[config.mk]
export PLATFORM = asap7
export DESIGN_NAME = inst_prefetch_queue
export DESIGN_NICKNAME = d
export VERILOG_FILES = /design/src/rtl/inst_prefetch_queue.sv
export SDC_FILE = /design/constraint.sdc
export NUM_CORES = 1
export LEC_CHECK = 0
export BUFFER_PORTS_ARGS = -buffer_cell BUFx2_ASAP7_75t_R
export CORE_MARGIN = 2.5
export CORE_UTILIZATION = 65
export CORNER = BC
export DETAILED_ROUTE_END_ITERATION = 10
export PLACE_DENSITY_LB_ADDON = 0.3
export SLEW_MARGIN = 0
export SYNTH_ARGS = -nofsm -noshare
export SYNTH_HDL_FRONTEND = slang
export SYNTH_SLANG_ARGS = --single-unit
[constraint.sdc]
# times in ps, capacitances in fF
create_clock -name clock -period 930 [get_ports clock]
set_clock_uncertainty 5 [all_clocks]
set_input_delay 232.5 -clock clock [delete_from_list [all_inputs] [get_ports clock]]
set_output_delay 232.5 -clock clock [all_outputs]
set_load 3 [all_outputs]
[src/rtl/inst_prefetch_queue.sv]
// Instruction prefetch queue: issues sequential bus fetches ahead of the pipeline and buffers {word, pc}.
// Optional combinational FIFO bypass on empty queue is enabled with `define FETCH_BYPASS_EN.
module inst_prefetch_queue #(
  parameter int          DEPTH           = 4,
  parameter int          MAX_OUTSTANDING = 2,
  parameter logic [31:0] RESET_PC        = 32'h00400000
) (
  input  logic        clock,
  input  logic        reset,
  input  logic        redirect,
  input  logic [31:0] redirect_pc,
  input  logic        next_inst,
  output logic [31:0] inst,
  output logic [31:0] inst_pc,
  output logic        inst_available,
  output logic [31:0] pc,
  output logic        inst_read_enable,
  input  logic        inst_wait_req,
  input  logic        inst_valid,
  input  logic [31:0] inst_data
);

  localparam int AW = $clog2(DEPTH);
  localparam int SW = (MAX_OUTSTANDING > 1) ? $clog2(MAX_OUTSTANDING) : 1;
  localparam int CW = AW + 2;
  localparam logic [CW-1:0] DEPTH_C = CW'(DEPTH);
  localparam logic [CW-1:0] MAX_C   = CW'(MAX_OUTSTANDING);
  localparam logic [SW-1:0] SH_LAST = SW'(MAX_OUTSTANDING - 1);

  logic [31:0]   fetch_pc;
  logic [31:0]   data_mem   [DEPTH];
  logic [31:0]   pc_mem     [DEPTH];
  logic [31:0]   shadow_mem [MAX_OUTSTANDING];
  logic [AW-1:0] rd_ptr, wr_ptr;
  logic [SW-1:0] sh_rd, sh_wr;
  logic [CW-1:0] count, outstanding, drop;

  logic          accept, resp_drop, resp_live, push, pop, bypass_hit;
  logic [CW-1:0] out_upd, drop_upd, count_upd;
  logic [31:0]   shadow_pc;
  logic          pc_low_unused;

  assign pc_low_unused = ^redirect_pc[1:0];
  assign shadow_pc     = shadow_mem[sh_rd];
  assign pc            = fetch_pc;

  function automatic logic [SW-1:0] sh_next(input logic [SW-1:0] p);
    return (p == SH_LAST) ? '0 : p + 1'b1;
  endfunction

  always_comb begin
    inst_read_enable = 1'b0;
    bypass_hit       = 1'b0;
    inst_available   = 1'b0;
    inst             = '0;
    inst_pc          = '0;

    // Dropped responses still occupy bus slots, so they gate issue alongside live ones.
    inst_read_enable = reset && !redirect &&
                       ((outstanding + drop) < MAX_C) &&
                       ((count + outstanding) < DEPTH_C);
    accept    = inst_read_enable && !inst_wait_req;
    resp_drop = inst_valid && (drop != '0);
    resp_live = inst_valid && (drop == '0);

`ifdef FETCH_BYPASS_EN
    bypass_hit = resp_live && !redirect && (count == '0);
`else
    bypass_hit = 1'b0;
`endif

    pop  = next_inst && (count != '0) && !redirect;
    push = resp_live && !redirect && !(bypass_hit && next_inst);

    inst_available = (count != '0) || bypass_hit;
    if (count != '0) begin
      inst    = data_mem[rd_ptr];
      inst_pc = pc_mem[rd_ptr];
    end else if (bypass_hit) begin
      inst    = inst_data;
      inst_pc = shadow_pc;
    end

    out_upd   = outstanding + CW'(accept) - CW'(resp_live);
    drop_upd  = drop - CW'(resp_drop);
    count_upd = count + CW'(push) - CW'(pop);
  end

  always_ff @(posedge clock or negedge reset) begin
    if (!reset) begin
      fetch_pc    <= RESET_PC;
      rd_ptr      <= '0;
      wr_ptr      <= '0;
      sh_rd       <= '0;
      sh_wr       <= '0;
      count       <= '0;
      outstanding <= '0;
      drop        <= '0;
    end else if (redirect) begin
      // No accept can happen this cycle, so every pending shadow tag belongs to a now-dead request.
      fetch_pc    <= {redirect_pc[31:2], 2'b00};
      rd_ptr      <= '0;
      wr_ptr      <= '0;
      sh_rd       <= sh_wr;
      count       <= '0;
      outstanding <= '0;
      drop        <= drop_upd + out_upd;
    end else begin
      if (accept) begin
        fetch_pc <= fetch_pc + 32'd4;
        sh_wr    <= sh_next(sh_wr);
      end
      if (resp_live) sh_rd  <= sh_next(sh_rd);
      if (push)      wr_ptr <= wr_ptr + 1'b1;
      if (pop)       rd_ptr <= rd_ptr + 1'b1;
      count       <= count_upd;
      outstanding <= out_upd;
      drop        <= drop_upd;
    end
  end

  always_ff @(posedge clock) begin
    if (push) begin
      data_mem[wr_ptr] <= inst_data;
      pc_mem[wr_ptr]   <= shadow_pc;
    end
    if (accept) shadow_mem[sh_wr] <= fetch_pc;
  end

endmodule
# Yosys cells after proc, flatten, opt, wreduce, memory -nomap -nowiden

Memory sizes are Yosys's and may differ from the RTL's.
Index checks and enable logic that the tools add are counted.

Flip-flop bits (word level): 50
Bits in read-only memories: 0
Bits in latches: 0
Memory bits (writable): 320
Output and inout port bits: 98
Memories: 3
Input port bits: 70
Word-level logic and storage cells: 65

Memories:

| name       | depth | width | read ports | clocked after Yosys merged registers in | wr ports | line | text |
|---|---|---|---|---|---|---|---|
| data_mem   | 4     | 32    | 1          | 0                                       | 1        | 31   | `logic [31:0] data_mem [DEPTH];` |
| pc_mem     | 4     | 32    | 1          | 0                                       | 1        | 32   | `logic [31:0] pc_mem [DEPTH];` |
| shadow_mem | 2     | 32    | 1          | 0                                       | 1        | 33   | `logic [31:0] shadow_mem [MAX_OUTSTANDING];` |

Bitwise logic cells: 1
Shifts and indexed selects: 0
Eq/ne operators: 0
Multiplexer cells: 19
Multiply operators: 0
$lt $le $gt $ge: 2
Divide/modulo/power cells: 0
$add $sub $neg: 13
Reduce and logical (&&, ||, !) cells: 19

Operators by type and width:

| cell                  | number |
|---|---|
| $mux 32               | 4 |
| $add 32x3->32 const B | 1 |
| $add 4x4->4           | 3 |
| $mux 4                | 3 |
| $sub 4x1->4           | 3 |
| $logic_and 1x1->1     | 9 |
| $add 4x1->4           | 2 |
| $mux 1                | 8 |
| $mux 2                | 4 |
| $reduce_bool 2->1     | 4 |
| $reduce_bool 4->1     | 2 |
| $add 2x1->2 const B   | 2 |
| $logic_not 4->1       | 1 |
| $lt 4x2->1 const B    | 1 |
| $lt 4x3->1 const B    | 1 |
| $add 1x1->1 const B   | 2 |
| $logic_not 1->1       | 2 |
| $reduce_and 2->1      | 1 |
| $not 1->1             | 1 |

# Depth between registers and ports, before layout

Gate-level depths: netlist of run 1.

Word-level depth: 9
Mapped depth: 16
Depth with buffers taken out: 14

# Least setup slack after synthesis of run 1

Ideal clock, no wire load.

Path kind: input port to flip-flop
From: input port redirect
To: register drop[3]
Required time: 910.3 ps
Library setup time: 14.7 ps
Arrival time: 561.8 ps
Buffers on the path: 1
Cell stages on the path: 15
Setup slack: 348.5 ps
Cells stage by stage: INVx1 > AND4x1 > OA21x2 > AND2x2 > BUFx2 > XNOR2x2 > NOR2x1 > FAx1 > FAx1 > INVx1 > FAx1 > XOR2x2 > OA21x2 > OA21x2 > XNOR2x2

Word-level cells in the longest chain between the ends: 9

RTL lines:

| item                           | line | text |
|---|---|---|
| from (decl)                    | 10   | `input logic redirect,` |
| $logic_not 1->1                | 59   | `inst_read_enable = reset && !redirect &&` |
| $logic_and 1x1->1 (2 in a row) | 59   |  |
| $logic_and 1x1->1              | 60   | `((outstanding + drop) < MAX_C) &&` |
| $logic_and 1x1->1              | 62   | `accept = inst_read_enable && !inst_wait_req;` |
| $add 4x1->4                    | 84   | `out_upd = outstanding + CW'(accept) - CW'(resp_live);` |
| $sub 4x1->4                    | 84   |  |
| $add 4x4->4                    | 107  | `drop <= drop_upd + out_upd;` |
| $mux 4 (*)                     | 99   | `end else if (redirect) begin` |
| to (signal assigned)           | 107  |  |
| to (signal assigned)           | 118  | `drop <= drop_upd;` |
| to (decl)                      | 36   | `logic [CW-1:0] count, outstanding, drop;` |

Mark *: on every way between the ends. The rest lies on a longest branch, timed or not.
A chain may end at the register's enable or synchronous reset.

# Worst setup path in the final report of run 1

From: input port redirect
To: output port inst_read_enable

Word-level cells in the longest chain between the ends: 4

RTL lines:

| item                           | line | text |
|---|---|---|
| $logic_not 1->1                | 59   |  |
| $logic_and 1x1->1 (2 in a row) | 59   |  |
| $logic_and 1x1->1              | 60   |  |
| to (decl)                      | 17   | `output logic inst_read_enable,` |

No other way between the ends.

==> run_results.csv, run 1 <==
group,metric,value,unit
outcome,outcome,"completed",
worst_setup_path,r2r_start,"outstanding[1]",
clock_tree,clockRootBuffer,"BUFx4",
worst_setup_path,critPathMaxStageDelay,45,ps
clock_tree,clk_pin_slew,12,ps
cells_and_area,fin_nets,2138,
logic_synthesis,synth_fa_ha_area_share,0.328,%
clock_tree,ctsResizeCount,0,
worst_setup_path,crit_fanout,43,
global_route,grt_max_degree,100,
detailed_routing,dr.pass1.iters,3,
place,post-place-ws,241,ps
detailed_routing,drc_errors,0,
logic_synthesis,synthSimpleGateAreaFrac,20.6,%
floorplan,std_cell_rows,71,
clock_tree,numCtsBuffers,40,
logic_synthesis,netlist_area,249,um2
sta,fin_crit,627,ps
worst_setup_path,setup.worst_path.start,"redirect",
clock_tree,ctsHoldBuffers,0,
global_route,grtUsageTotal,9.23,%
logic_synthesis,netlist_instances,1949,
sta,finalHoldViolations,0,
detailed_routing,final_antenna_net_count,0,
global_route,grtUsagem2,22.0,%
global_route,grt.m3_usage,17.8,%
logic_synthesis,syn_area_per_cell,0.128,um2
global_route,use_m4,3.33,%
logic_synthesis,async_reset_ff_share,13.5,%
sta,drv_slew,0,
power,ir_drop,2.87,mV
logic_synthesis,ys_warn_count,1,
sta,tns,0,ps
clock_tree,ctsLongestPathBuffers,3,
logic_synthesis,synthTopCellsByCount,"308 x DFFHQNx1, 260 x NAND2x1, 235 x AO21x1, 203 x INVx1, 199 x NOR2x1",
global_route,overflow,0,
cells_and_area,area_growth,7.43,%
clock_tree,htree_levels,2,
clock_tree,cts_setup_buffers,0,
sta,fin_crit_sh,67.5,%
sta,finalSetupViolations,0,
logic_synthesis,ys_ff_latch,356,
global_route,gr-max-usage-layer,"M2",
logic_synthesis,netlist_top_cells_area,"DFFHQNx1 36%, NAND2x1 9.1%, AO21x1 8.3%",
clock_tree,worstSkewPairLatency,72,ps
floorplan,io_pins,168,
global_route,grt_first_pass_wirelength,7.60,mm
floorplan,die_area,603,um2
worst_hold_path,hp-class,"flip-flop to flip-flop",
place,io_buffer_count,161,
sta,tightest_slew,299,ps
logic_synthesis,yosys.area.top_type_share,36.1,%
power,power_density,9520,nW/um2
worst_setup_path,cp_common_cell,"BUFx2",
worst_setup_path,cp_data_required_time,693,ps
cells_and_area,drive_above_1_share,30.5,%
worst_setup_path,cp.depth,5,
power,p_leak,166,nW
logic_synthesis,synth_top_area_cell,"DFFHQNx1",
logic_synthesis,synth_compound_area_share,25.4,%
worst_setup_path,timing.rr.end,"drop[3]",
logic_synthesis,synthDistinctLibCells,36,
detailed_routing,routed_wl,4.79,mm
logic_synthesis,ys_seq_area_share,43.4,%
place,hpwl,3.11,mm
floorplan,core_area,374,um2
worst_setup_path,cp-start-kind,"input pin",
detailed_routing,wl_per_cell,2.15,um
detailed_routing,drtIter0Drc,362,
global_route,grt_pass1_vias,14800,
detailed_routing,vias_per_cell,7.44,
floorplan,die_h,24.6,um
logic_synthesis,synth.most_common_cell,"DFFHQNx1",
worst_setup_path,end_kind,"output port",
place,gp_congestion,0.533,
worst_setup_path,path_delay_family,"buffers and inverters",
detailed_routing,via_count,16600,
floorplan,start_util,66.5,%
logic_synthesis,ys.flop_type,"DFFHQNx1",
sta,relSlewSlack,6.53,%
clock_tree,clock_sink_count,356,
cells_and_area,n_antenna_cell,0,
sta,rsz0062_at_grt,"false",
clock_tree,tritoncts,"done",
worst_setup_path,arrival,390,ps
floorplan,fp.dieW,24.6,um
sta,fin_ws,303,ps
flow_run,maxCapViolCount,0,
worst_setup_path,critPathBufInv,4,
sta,fmax,1590,MHz
logic_synthesis,synthXorXnorAreaFrac,2.15,%
worst_setup_path,r2r_slack,468,ps
worst_setup_path,reg2regPathDepth,14,
worst_setup_path,cp_slowest_cell,"BUFx2",
worst_setup_path,path_class,"input pin to output port",
logic_synthesis,synth_comb_area_leader,"compound AO/OA/AOI/OAI gates",
worst_setup_path,endpoint,"inst_read_enable",
worst_setup_path,cp_cell_sequence,"BUFx2 -> INVx1 -> BUFx3 -> AND5x1 -> BUFx2",
==> final cells by class <==
| type | count | area [um2] |
|---|---|---|
| Multi-Input combinational cell | 1236 | 121 |
| Tap cell | 142 | 4.14 |
| Fill cell | 1924 | 107 |
| Clock buffer | 66 | 9.68 |
| Tie cell | 52 | 2.27 |
| Inverter | 203 | 8.88 |
| Clock inverter | 1 | 0.0437 |
| Timing Repair Buffer | 175 | 13.1 |
| Sequential cell | 356 | 108 |
==> metal layers <==
metal,routed length [um],vias to the layer above
M6,0,0
M3,2220,983
M5,142,0
M7,0,-
M1,-,6589
M4,596,156
M2,1830,8869
==> kinds of logic (layout without fill, tap and decap cells) <==
family / after synthesis / after routing
xor+xnor: 33 / 33
other cells: 2 / 52
flops: 356 / 356
simple gates: 579 / 579
buf+inv: 355 / 445
fa+ha+maj: 4 / 4
compound gates: 620 / 620
==> where the power goes <==
group | internal, W | switching, W | leakage (nW)
clock | 0.000256 | 0.000198 | 8.11
combinational | 0.000583 | 0.000543 | 112
sequential | 0.000824 | 0.000138 | 45.8
total | 0.00166 | 0.000879 | 166
==> cell usage in the layout (no fill, tap or decap), types with 4 or more instances in the layout <==
master / Yosys / routed
TIEHIx1: 1 / 48
DFFASRHQNx1: 48 / 48
XNOR2x2: 24 / 24
BUFx8: 0 / 39
BUFx3: 1 / 11
XOR2x2: 6 / 6
AO22x1: 4 / 4
OR4x1: 12 / 11
NAND2x1: 260 / 260
AOI21x1: 32 / 32
AND3x1: 43 / 40
INVx1: 203 / 204
OA21x2: 196 / 196
BUFx4: 0 / 5
AO21x1: 235 / 235
AND2x2: 24 / 24
OR5x1: 7 / 7
OR2x2: 11 / 11
BUFx4f: 0 / 6
FAx1: 4 / 4
AND4x1: 7 / 7
OR3x1: 12 / 11
NOR2x1: 199 / 199
DFFHQNx1: 308 / 308
BUFx2: 151 / 174
OA211x2: 125 / 125
AO32x1: 16 / 16
TIELOx1: 1 / 4
==> per-stage QoR <==
stage / area, um2 / hold WS, ps / instances / util (%) / power (W)
floorplan: 251 / 30.5 / 1999 / - / 0.00189
global placement: 257 / 31.3 / 2164 / 68.9 / 0.00209
detailed placement: 257 / 31.6 / 2164 / 68.9 / 0.00211
CTS: 267 / 31.9 / 2231 / 71.5 / 0.00255
global route: 267 / 32.6 / 2231 / 71.5 / 0.00262
finish: 267 / 31.6 / 2231 / 71.5 / 0.00254
==> registers in the layout (all words and copies together), names as in the netlist <==
signal / count
sh_rd: 1
drop: 4
data_mem: 128
pc_mem: 120
pc: 30
sh_wr: 1
outstanding: 4
count: 4
shadow_mem: 60
rd_ptr: 2
wr_ptr: 2
==> worst min path at each step <==
stage,startpoint,end,slack (ps),cells after the start
after floorplan,shadow_mem[0][31],shadow_mem[0][31],31,1
final,shadow_mem[0][11],shadow_mem[0][11],32,1
after global routing,shadow_mem[0][28],shadow_mem[0][28],33,1
after detailed placement,shadow_mem[0][25],shadow_mem[0][25],32,1
after CTS,shadow_mem[0][11],shadow_mem[0][11],32,1
after global placement,shadow_mem[0][2],shadow_mem[0][2],31,1
No activity file was read; power rests on OpenSTA's default activity.
==> inputs of run 2 (changes only) <==
--- a/config.mk
+++ b/config.mk
@@ -7,7 +7,7 @@
 export LEC_CHECK = 0
 export BUFFER_PORTS_ARGS = -buffer_cell BUFx2_ASAP7_75t_R
 export CORE_MARGIN = 2.5
-export CORE_UTILIZATION = 65
+export CORE_UTILIZATION = 60
 export CORNER = BC
 export DETAILED_ROUTE_END_ITERATION = 10
 export PLACE_DENSITY_LB_ADDON = 0.3
==> constraint.sdc (replaced) <==
# times in ps, capacitances in fF
create_clock -name clock -period 610 [get_ports clock]
set_clock_uncertainty 5 [all_clocks]
set_input_delay 152.5 -clock clock [delete_from_list [all_inputs] [get_ports clock]]
set_output_delay 152.5 -clock clock [all_outputs]
set_load 3 [all_outputs]
==> run_results.csv, run 2 (synthesis gave the netlist of run 1 again) <==
group,metric,value,unit
sta,fin_crit,510,ps
clock_tree,tritoncts,"done",
cells_and_area,multi_input_area,121,um2
clock_tree,clockRootBuffer,"BUFx4",
floorplan,std_cell_rows,74,
place,io_buffer_count,161,
worst_setup_path,cp_cell_sequence,"BUFx6f -> NAND2x1 -> OA211x2 -> OA21x2 -> BUFx2",
cells_and_area,top_register,"data_mem",
place,gp_congestion,0.538,
clock_tree,clk_pin_slew,12,ps
sta,rsz0062_at_grt,"false",
clock_tree,ctsResizeCount,0,
clock_tree,cts_setup_buffers,0,
floorplan,fp.dieW,25.4,um
global_route,overflow,0,
cells_and_area,largest_reg_flops,128,
sta,finalHoldViolations,0,
detailed_routing,drc_errors,0,
cells_and_area,ff_latch_area,108,um2
power,power_density,14400,nW/um2
detailed_routing,final_antenna_net_count,0,
clock_tree,worstSkewPairLatency,76,ps
detailed_routing,dr.pass1.iters,4,
worst_setup_path,crit_fanout,64,
detailed_routing,wl_m4,600,um
cells_and_area,n_antenna_cell,0,
cells_and_area,finalInstanceArea,268,um2
global_route,grt_first_pass_wirelength,7.64,mm
cells_and_area,fillers,2168,
sta,tightest_slew,274,ps
cells_and_area,area_growth,7.83,%
worst_hold_path,hp-class,"flip-flop to flip-flop",
detailed_routing,vias_per_cell,7.42,
cells_and_area,final_cell_mix,"308 x DFFHQNx1, 259 x NAND2x1, 235 x AO21x1",
floorplan,core_area,406,um2
cells_and_area,layout_commonest_cell,"DFFHQNx1",
sta,relSlewSlack,14.5,%
detailed_routing,drtIter0Drc,409,
sta,drv_slew,0,
global_route,grt_pass1_vias,14900,
worst_setup_path,cp_data_required_time,453,ps
floorplan,die_area,643,um2
worst_setup_path,end_kind,"output port",
power,p_leak,168,nW
place,place_area,259,um2
worst_setup_path,cp_slowest_cell,"DFFASRHQNx1",
cells_and_area,fin_nets,2147,
worst_setup_path,reg2regPathDepth,14,
worst_hold_path,hold_depth,1,
power,pwr-share-seq,38.2,%
clock_tree,htree_levels,2,
floorplan,start_util,61.3,%
power,p_sw_share,34.7,%
flow_run,maxCapViolCount,0,
cells_and_area,layout.cells.non_filler,2248,
sta,fmax,1960,MHz
power,p_total,0.00387,W
global_route,grtUsageTotal,8.88,%
power,clkPwrFrac,17.5,%
power,switching_power,0.00135,W
worst_setup_path,critPathMaxStageDelay,104,ps
global_route,grt_max_degree,88,
floorplan,io_pins,168,
power,comb_power_share,44.3,%
clock_tree,numCtsBuffers,41,
sta,tns,0,ps
worst_setup_path,arrival,353,ps
detailed_routing,wl_m3,2.25,mm
place,place_inst,2178,
cells_and_area,largest_registers,"data_mem x128, pc_mem x120, shadow_mem x60",
clock_tree,ctsLongestPathBuffers,3,
detailed_routing,wl_per_cell,2.18,um
cells_and_area,drive_above_1_share,30.9,%
worst_setup_path,path_class,"flip-flop to output port",
worst_setup_path,cp-start-kind,"flip-flop",
sta,finalSetupViolations,0,
power,p_int,0.00253,W
outcome,outcome,"completed",
clock_tree,ctsHoldBuffers,0,
clock_tree,clock_sink_count,356,
place,hpwl,3.27,mm
detailed_routing,routed_wl,4.91,mm
detailed_routing,via_count,16700,
floorplan,die_h,25.4,um
cells_and_area,final_util,66.1,%
sta,fin_crit_sh,83.7,%
detailed_routing,wl_m2,1.91,mm
power,ir_drop,4.58,mV
==> run 2: worst max-delay path, delay by kind of cell, from the launching register on <==
kind	cells	cell delay, ps
DFF	1	104
and+or+nand+nor	1	28
AOI/OAI and AO/OA	2	39
buffers and inverters	2	61
==> run 2: final cells by class <==
class                      instances  share of cell area, %
inverter                         203                   3.31
clock buffer                      65                   3.44
timing repair buffer             183                   5.27
clock inverter                     5                  0.103
tie                               52                  0.848
tap                              148                   1.61
multi-input combinational       1236                   45.1
sequential                       356                   40.3
==> run 2: per-stage QoR <==
step / setup slack [ps] / hold slack (ps)
2_1_floorplan: 109 / 30.5
3_3_place_gp: 98.6 / 31.3
3_5_place_dp: 96.5 / 31.6
4_1_cts: 128 / 31.9
5_1_grt: 112 / 32.4
6_report: 99.5 / 31.5
==> run 2: per-layer routing <==
metal	global-route usage, %	vias to the layer above	share of wire [%]
M1	-	6609	-
M2	21.1	9005	39
M3	16.9	934	46
M4	3.31	135	12
M5	2.08	0	3.0
M6	0	0	0
M7	0	-	0
==> run 2: worst paths after layout <==
kind                                         from           endpoint  slack, ps
worst max register to register     outstanding[1]            drop[3]        148
worst max-delay path                    rd_ptr[0]            inst[5]        100
max in group asynchronous                   reset             pc[22]        435
min in group asynchronous                   reset              pc[9]         98
worst min-delay path            shadow_mem[0][24]  shadow_mem[0][24]         32
worst min register to register  shadow_mem[0][24]  shadow_mem[0][24]         32
==> run 2: power by group through the flow <==
stage                     Combinational, W  Clock (W)  Sequential [W]
after floorplan                    0.00144          0         0.00145
after global placement             0.00171          0         0.00150
after detailed placement           0.00172          0         0.00151
after CTS                          0.00173   0.000680         0.00148
after global routing               0.00180   0.000709         0.00149
final                              0.00172   0.000676         0.00148
==> inputs of run 3 (changes only) <==
--- a/config.mk
+++ b/config.mk
@@ -5,9 +5,10 @@
 export SDC_FILE = /design/constraint.sdc
 export NUM_CORES = 1
 export LEC_CHECK = 0
+export ABC_AREA = 1
 export BUFFER_PORTS_ARGS = -buffer_cell BUFx2_ASAP7_75t_R
 export CORE_MARGIN = 2.5
-export CORE_UTILIZATION = 60
+export CORE_UTILIZATION = 54
 export CORNER = BC
 export DETAILED_ROUTE_END_ITERATION = 10
 export PLACE_DENSITY_LB_ADDON = 0.3
==> constraint.sdc (replaced) <==
# times in ps, capacitances in fF
create_clock -name clock -period 432 [get_ports clock]
set_clock_uncertainty 5 [all_clocks]
set_input_delay 108 -clock clock [delete_from_list [all_inputs] [get_ports clock]]
set_output_delay 108 -clock clock [all_outputs]
set_load 3 [all_outputs]
==> run_results.csv, run 3 <==
group,metric,value,unit
clock_tree,ctsResizeCount,0,
sta,relSlewSlack,34.4,%
worst_hold_path,holdPathEnd,"shadow_mem[0][30]",
logic_synthesis,ys_seq_area_share,45.0,%
worst_setup_path,cp_slowest_cell,"DFFASRHQNx1",
detailed_routing,wl_per_cell,2.23,um
flow_run,maxCapViolCount,0,
logic_synthesis,netlist_top_cells_area,"DFFHQNx1 37%, AO21x1 21%, NOR2x1 12%",
floorplan,die_area,681,um2
clock_tree,clk_pin_slew,11,ps
power,pwr-share-seq,35.9,%
power,power_density,21000,nW/um2
detailed_routing,routed_wl,4.82,mm
outcome,outcome,"completed",
detailed_routing,drtIter0Drc,357,
detailed_routing,final_antenna_net_count,0,
logic_synthesis,yosys.area.top_type_share,37.4,%
power,switching_power,0.00201,W
worst_hold_path,hold_depth,2,
worst_setup_path,reg2regPathDepth,16,
logic_synthesis,async_reset_ff_share,13.5,%
place,hpwl,3.18,mm
power,p_sw_share,36.2,%
sta,fin_crit_sh,98.5,%
logic_synthesis,synth_top_area_cell,"DFFHQNx1",
clock_tree,tritoncts,"done",
floorplan,io_pins,168,
cells_and_area,final_cell_mix,"589 x AO21x1, 337 x NOR2x1, 308 x DFFHQNx1",
global_route,grtUsageTotal,8.35,%
logic_synthesis,ys_ff_latch,356,
logic_synthesis,ys.flop_type,"DFFHQNx1",
worst_setup_path,timing.rr.end,"drop[3]",
detailed_routing,drc_errors,0,
worst_hold_path,min_from,"shadow_mem[0][30]",
logic_synthesis,netlist_instances,1824,
cells_and_area,fin_nets,2052,
detailed_routing,vias_per_cell,7.39,
global_route,overflow,0,
floorplan,std_cell_rows,77,
power,p_leak,154,nW
worst_setup_path,r2r_slack,33,ps
place,place_inst,2088,
clock_tree,worstSkewPairLatency,75,ps
power,p_int,0.00354,W
cells_and_area,largest_registers,"data_mem x128, pc_mem x120, shadow_mem x60",
logic_synthesis,ys_warn_count,1,
sta,fin_crit,426,ps
detailed_routing,dr.pass1.iters,4,
logic_synthesis,netlist_area,240,um2
worst_hold_path,hp-class,"flip-flop to flip-flop",
worst_setup_path,cp_cell_sequence,"AND2x2 -> AND3x2 -> BUFx24 -> AOI21x1 -> BUFx2",
place,io_buffer_count,161,
clock_tree,ctsHoldBuffers,0,
worst_setup_path,cp-start-kind,"flip-flop",
power,p_total,0.00556,W
global_route,grt_first_pass_wirelength,7.52,mm
worst_setup_path,end_kind,"output port",
clock_tree,cts_setup_buffers,0,
power,ir_drop,8.13,mV
sta,fmax,2350,MHz
logic_synthesis,synth.most_common_cell,"AO21x1",
clock_tree,clock_sink_count,356,
floorplan,core_area,437,um2
global_route,grt_pass1_vias,14300,
logic_synthesis,syn_area_per_cell,0.132,um2
cells_and_area,fillers,2243,
worst_setup_path,critPathBufInv,2,
worst_setup_path,path_class,"flip-flop to output port",
cells_and_area,top_register,"data_mem",
cells_and_area,layout.cells.non_filler,2161,
worst_setup_path,r2r_start,"outstanding[3]",
clock_tree,ctsLongestPathBuffers,3,
sta,rsz0062_at_grt,"false",
global_route,grt_max_degree,125,
place,gp_congestion,0.541,
power,clkPwrFrac,19.4,%
worst_setup_path,path_delay_family,"simple AND/OR/NAND/NOR gates",
cells_and_area,largest_reg_flops,128,
worst_setup_path,cp_data_required_time,319,ps
cells_and_area,drive_above_1_share,20.0,%
floorplan,die_h,26.1,um
worst_setup_path,arrival,313,ps
floorplan,fp.dieW,26.1,um
logic_synthesis,synthTopCellsByCount,"589 x AO21x1, 337 x NOR2x1, 308 x DFFHQNx1, 134 x BUFx2, 87 x INVx1",
power,comb_power_share,44.7,%
worst_setup_path,crit_fanout,43,
worst_setup_path,critPathMaxStageDelay,60,ps
floorplan,start_util,55.0,%
sta,drv_slew,0,
cells_and_area,n_antenna_cell,0,
sta,finalHoldViolations,0,
clock_tree,numCtsBuffers,42,
logic_synthesis,synthDistinctLibCells,38,
clock_tree,htree_levels,2,
cells_and_area,layout_commonest_cell,"AO21x1",
detailed_routing,via_count,16000,
sta,finalSetupViolations,0,
clock_tree,clockRootBuffer,"BUFx4",
sta,tightest_slew,210,ps
cells_and_area,area_growth,10.1,%
==> run 3: cell count changes after synthesis, sizes merged, moves of 109 or more <==
cell and delta:
AO21 +354, INV -109, NAND2 -204, NOR2 +143
OA21 -160, OA211 -125
==> run 3: cell families (layout without fill, tap and decap cells) <==
| group | count (synthesis) | count (layout) | synth area share [%] |
|---|---|---|---|
| compound gates | 741 | 741 | 28.8 |
| xor+xnor | 31 | 31 | 2.08 |
| fa+ha+maj | 4 | 4 | 0.340 |
| buf+inv | 234 | 367 | 6.11 |
| flops | 356 | 356 | 45.0 |
| other cells | 2 | 52 | 0.0364 |
| simple gates | 456 | 456 | 17.6 |
==> run 3: power by group through the flow <==
stage | Combinational, W | Clock [W] | Sequential (W)
6_report | 0.00248 | 0.00108 | 0.00200
5_1_grt | 0.00260 | 0.00114 | 0.00201
4_1_cts | 0.00249 | 0.00109 | 0.00199
3_5_place_dp | 0.00248 | 0 | 0.00203
3_3_place_gp | 0.00246 | 0 | 0.00203
2_1_floorplan | 0.00202 | 0 | 0.00200
==> run 3: how the worst max path moves through the flow <==
stage                              to  depth (start not counted)      from  slack [ps]
after global routing          inst[9]                          5  count[1]           6
after global placement        drop[3]                         17  redirect           2
final                         inst[9]                          5  count[1]           6
after detailed placement      drop[3]                         17  redirect           1
after floorplan               drop[3]                         17  redirect         -14
after CTS                 inst_pc[13]                          5  count[1]          26
==> run 3: cell type report <==
class	instances	area (um2)	area share [%]
inverters	94	4.27	1.62
multi-input cells	1232	118	44.6
tie cells	52	2.27	0.860
clock inverters	2	0.146	0.0551
well taps	154	4.49	1.70
clock buffers	71	10.9	4.13
flip-flops and latches	356	108	40.8
repair buffers	200	16.3	6.17
==> run 3: routing by layer <==
metal | wire, um | share of wire (%) | GRT usage, %
M7 | 0 | 0 | 0
M6 | 0 | 0 | 0
M5 | 121 | 2.5 | 1.49
M4 | 630 | 13 | 3.76
M3 | 2170 | 45 | 15.6
M2 | 1900 | 39 | 20.0
==> run 3: stage by stage <==
stage / utilization (%) / TNS [ps] / worst slack [ps] / hold WS [ps] / area, um2
3_3_place_gp: 58.0 / 0 / 1.52 / 39.3 / 253
6_report: 60.5 / 0 / 6.38 / 39.9 / 264
3_5_place_dp: 58.0 / 0 / 1.04 / 39.4 / 253
5_1_grt: 60.5 / 0 / 6.14 / 32.9 / 264
4_1_cts: 60.5 / 0 / 25.9 / 35.2 / 264
2_1_floorplan: - / -14.1 / -14.1 / 38.5 / 242
==> run 3: worst min-delay path, delay by kind of cell, from the launching register on <==
family	cells	cell delay (ps)
flip-flops	1	34
AO/OA/AOI/OAI	1	15
buffers and inverters	1	7
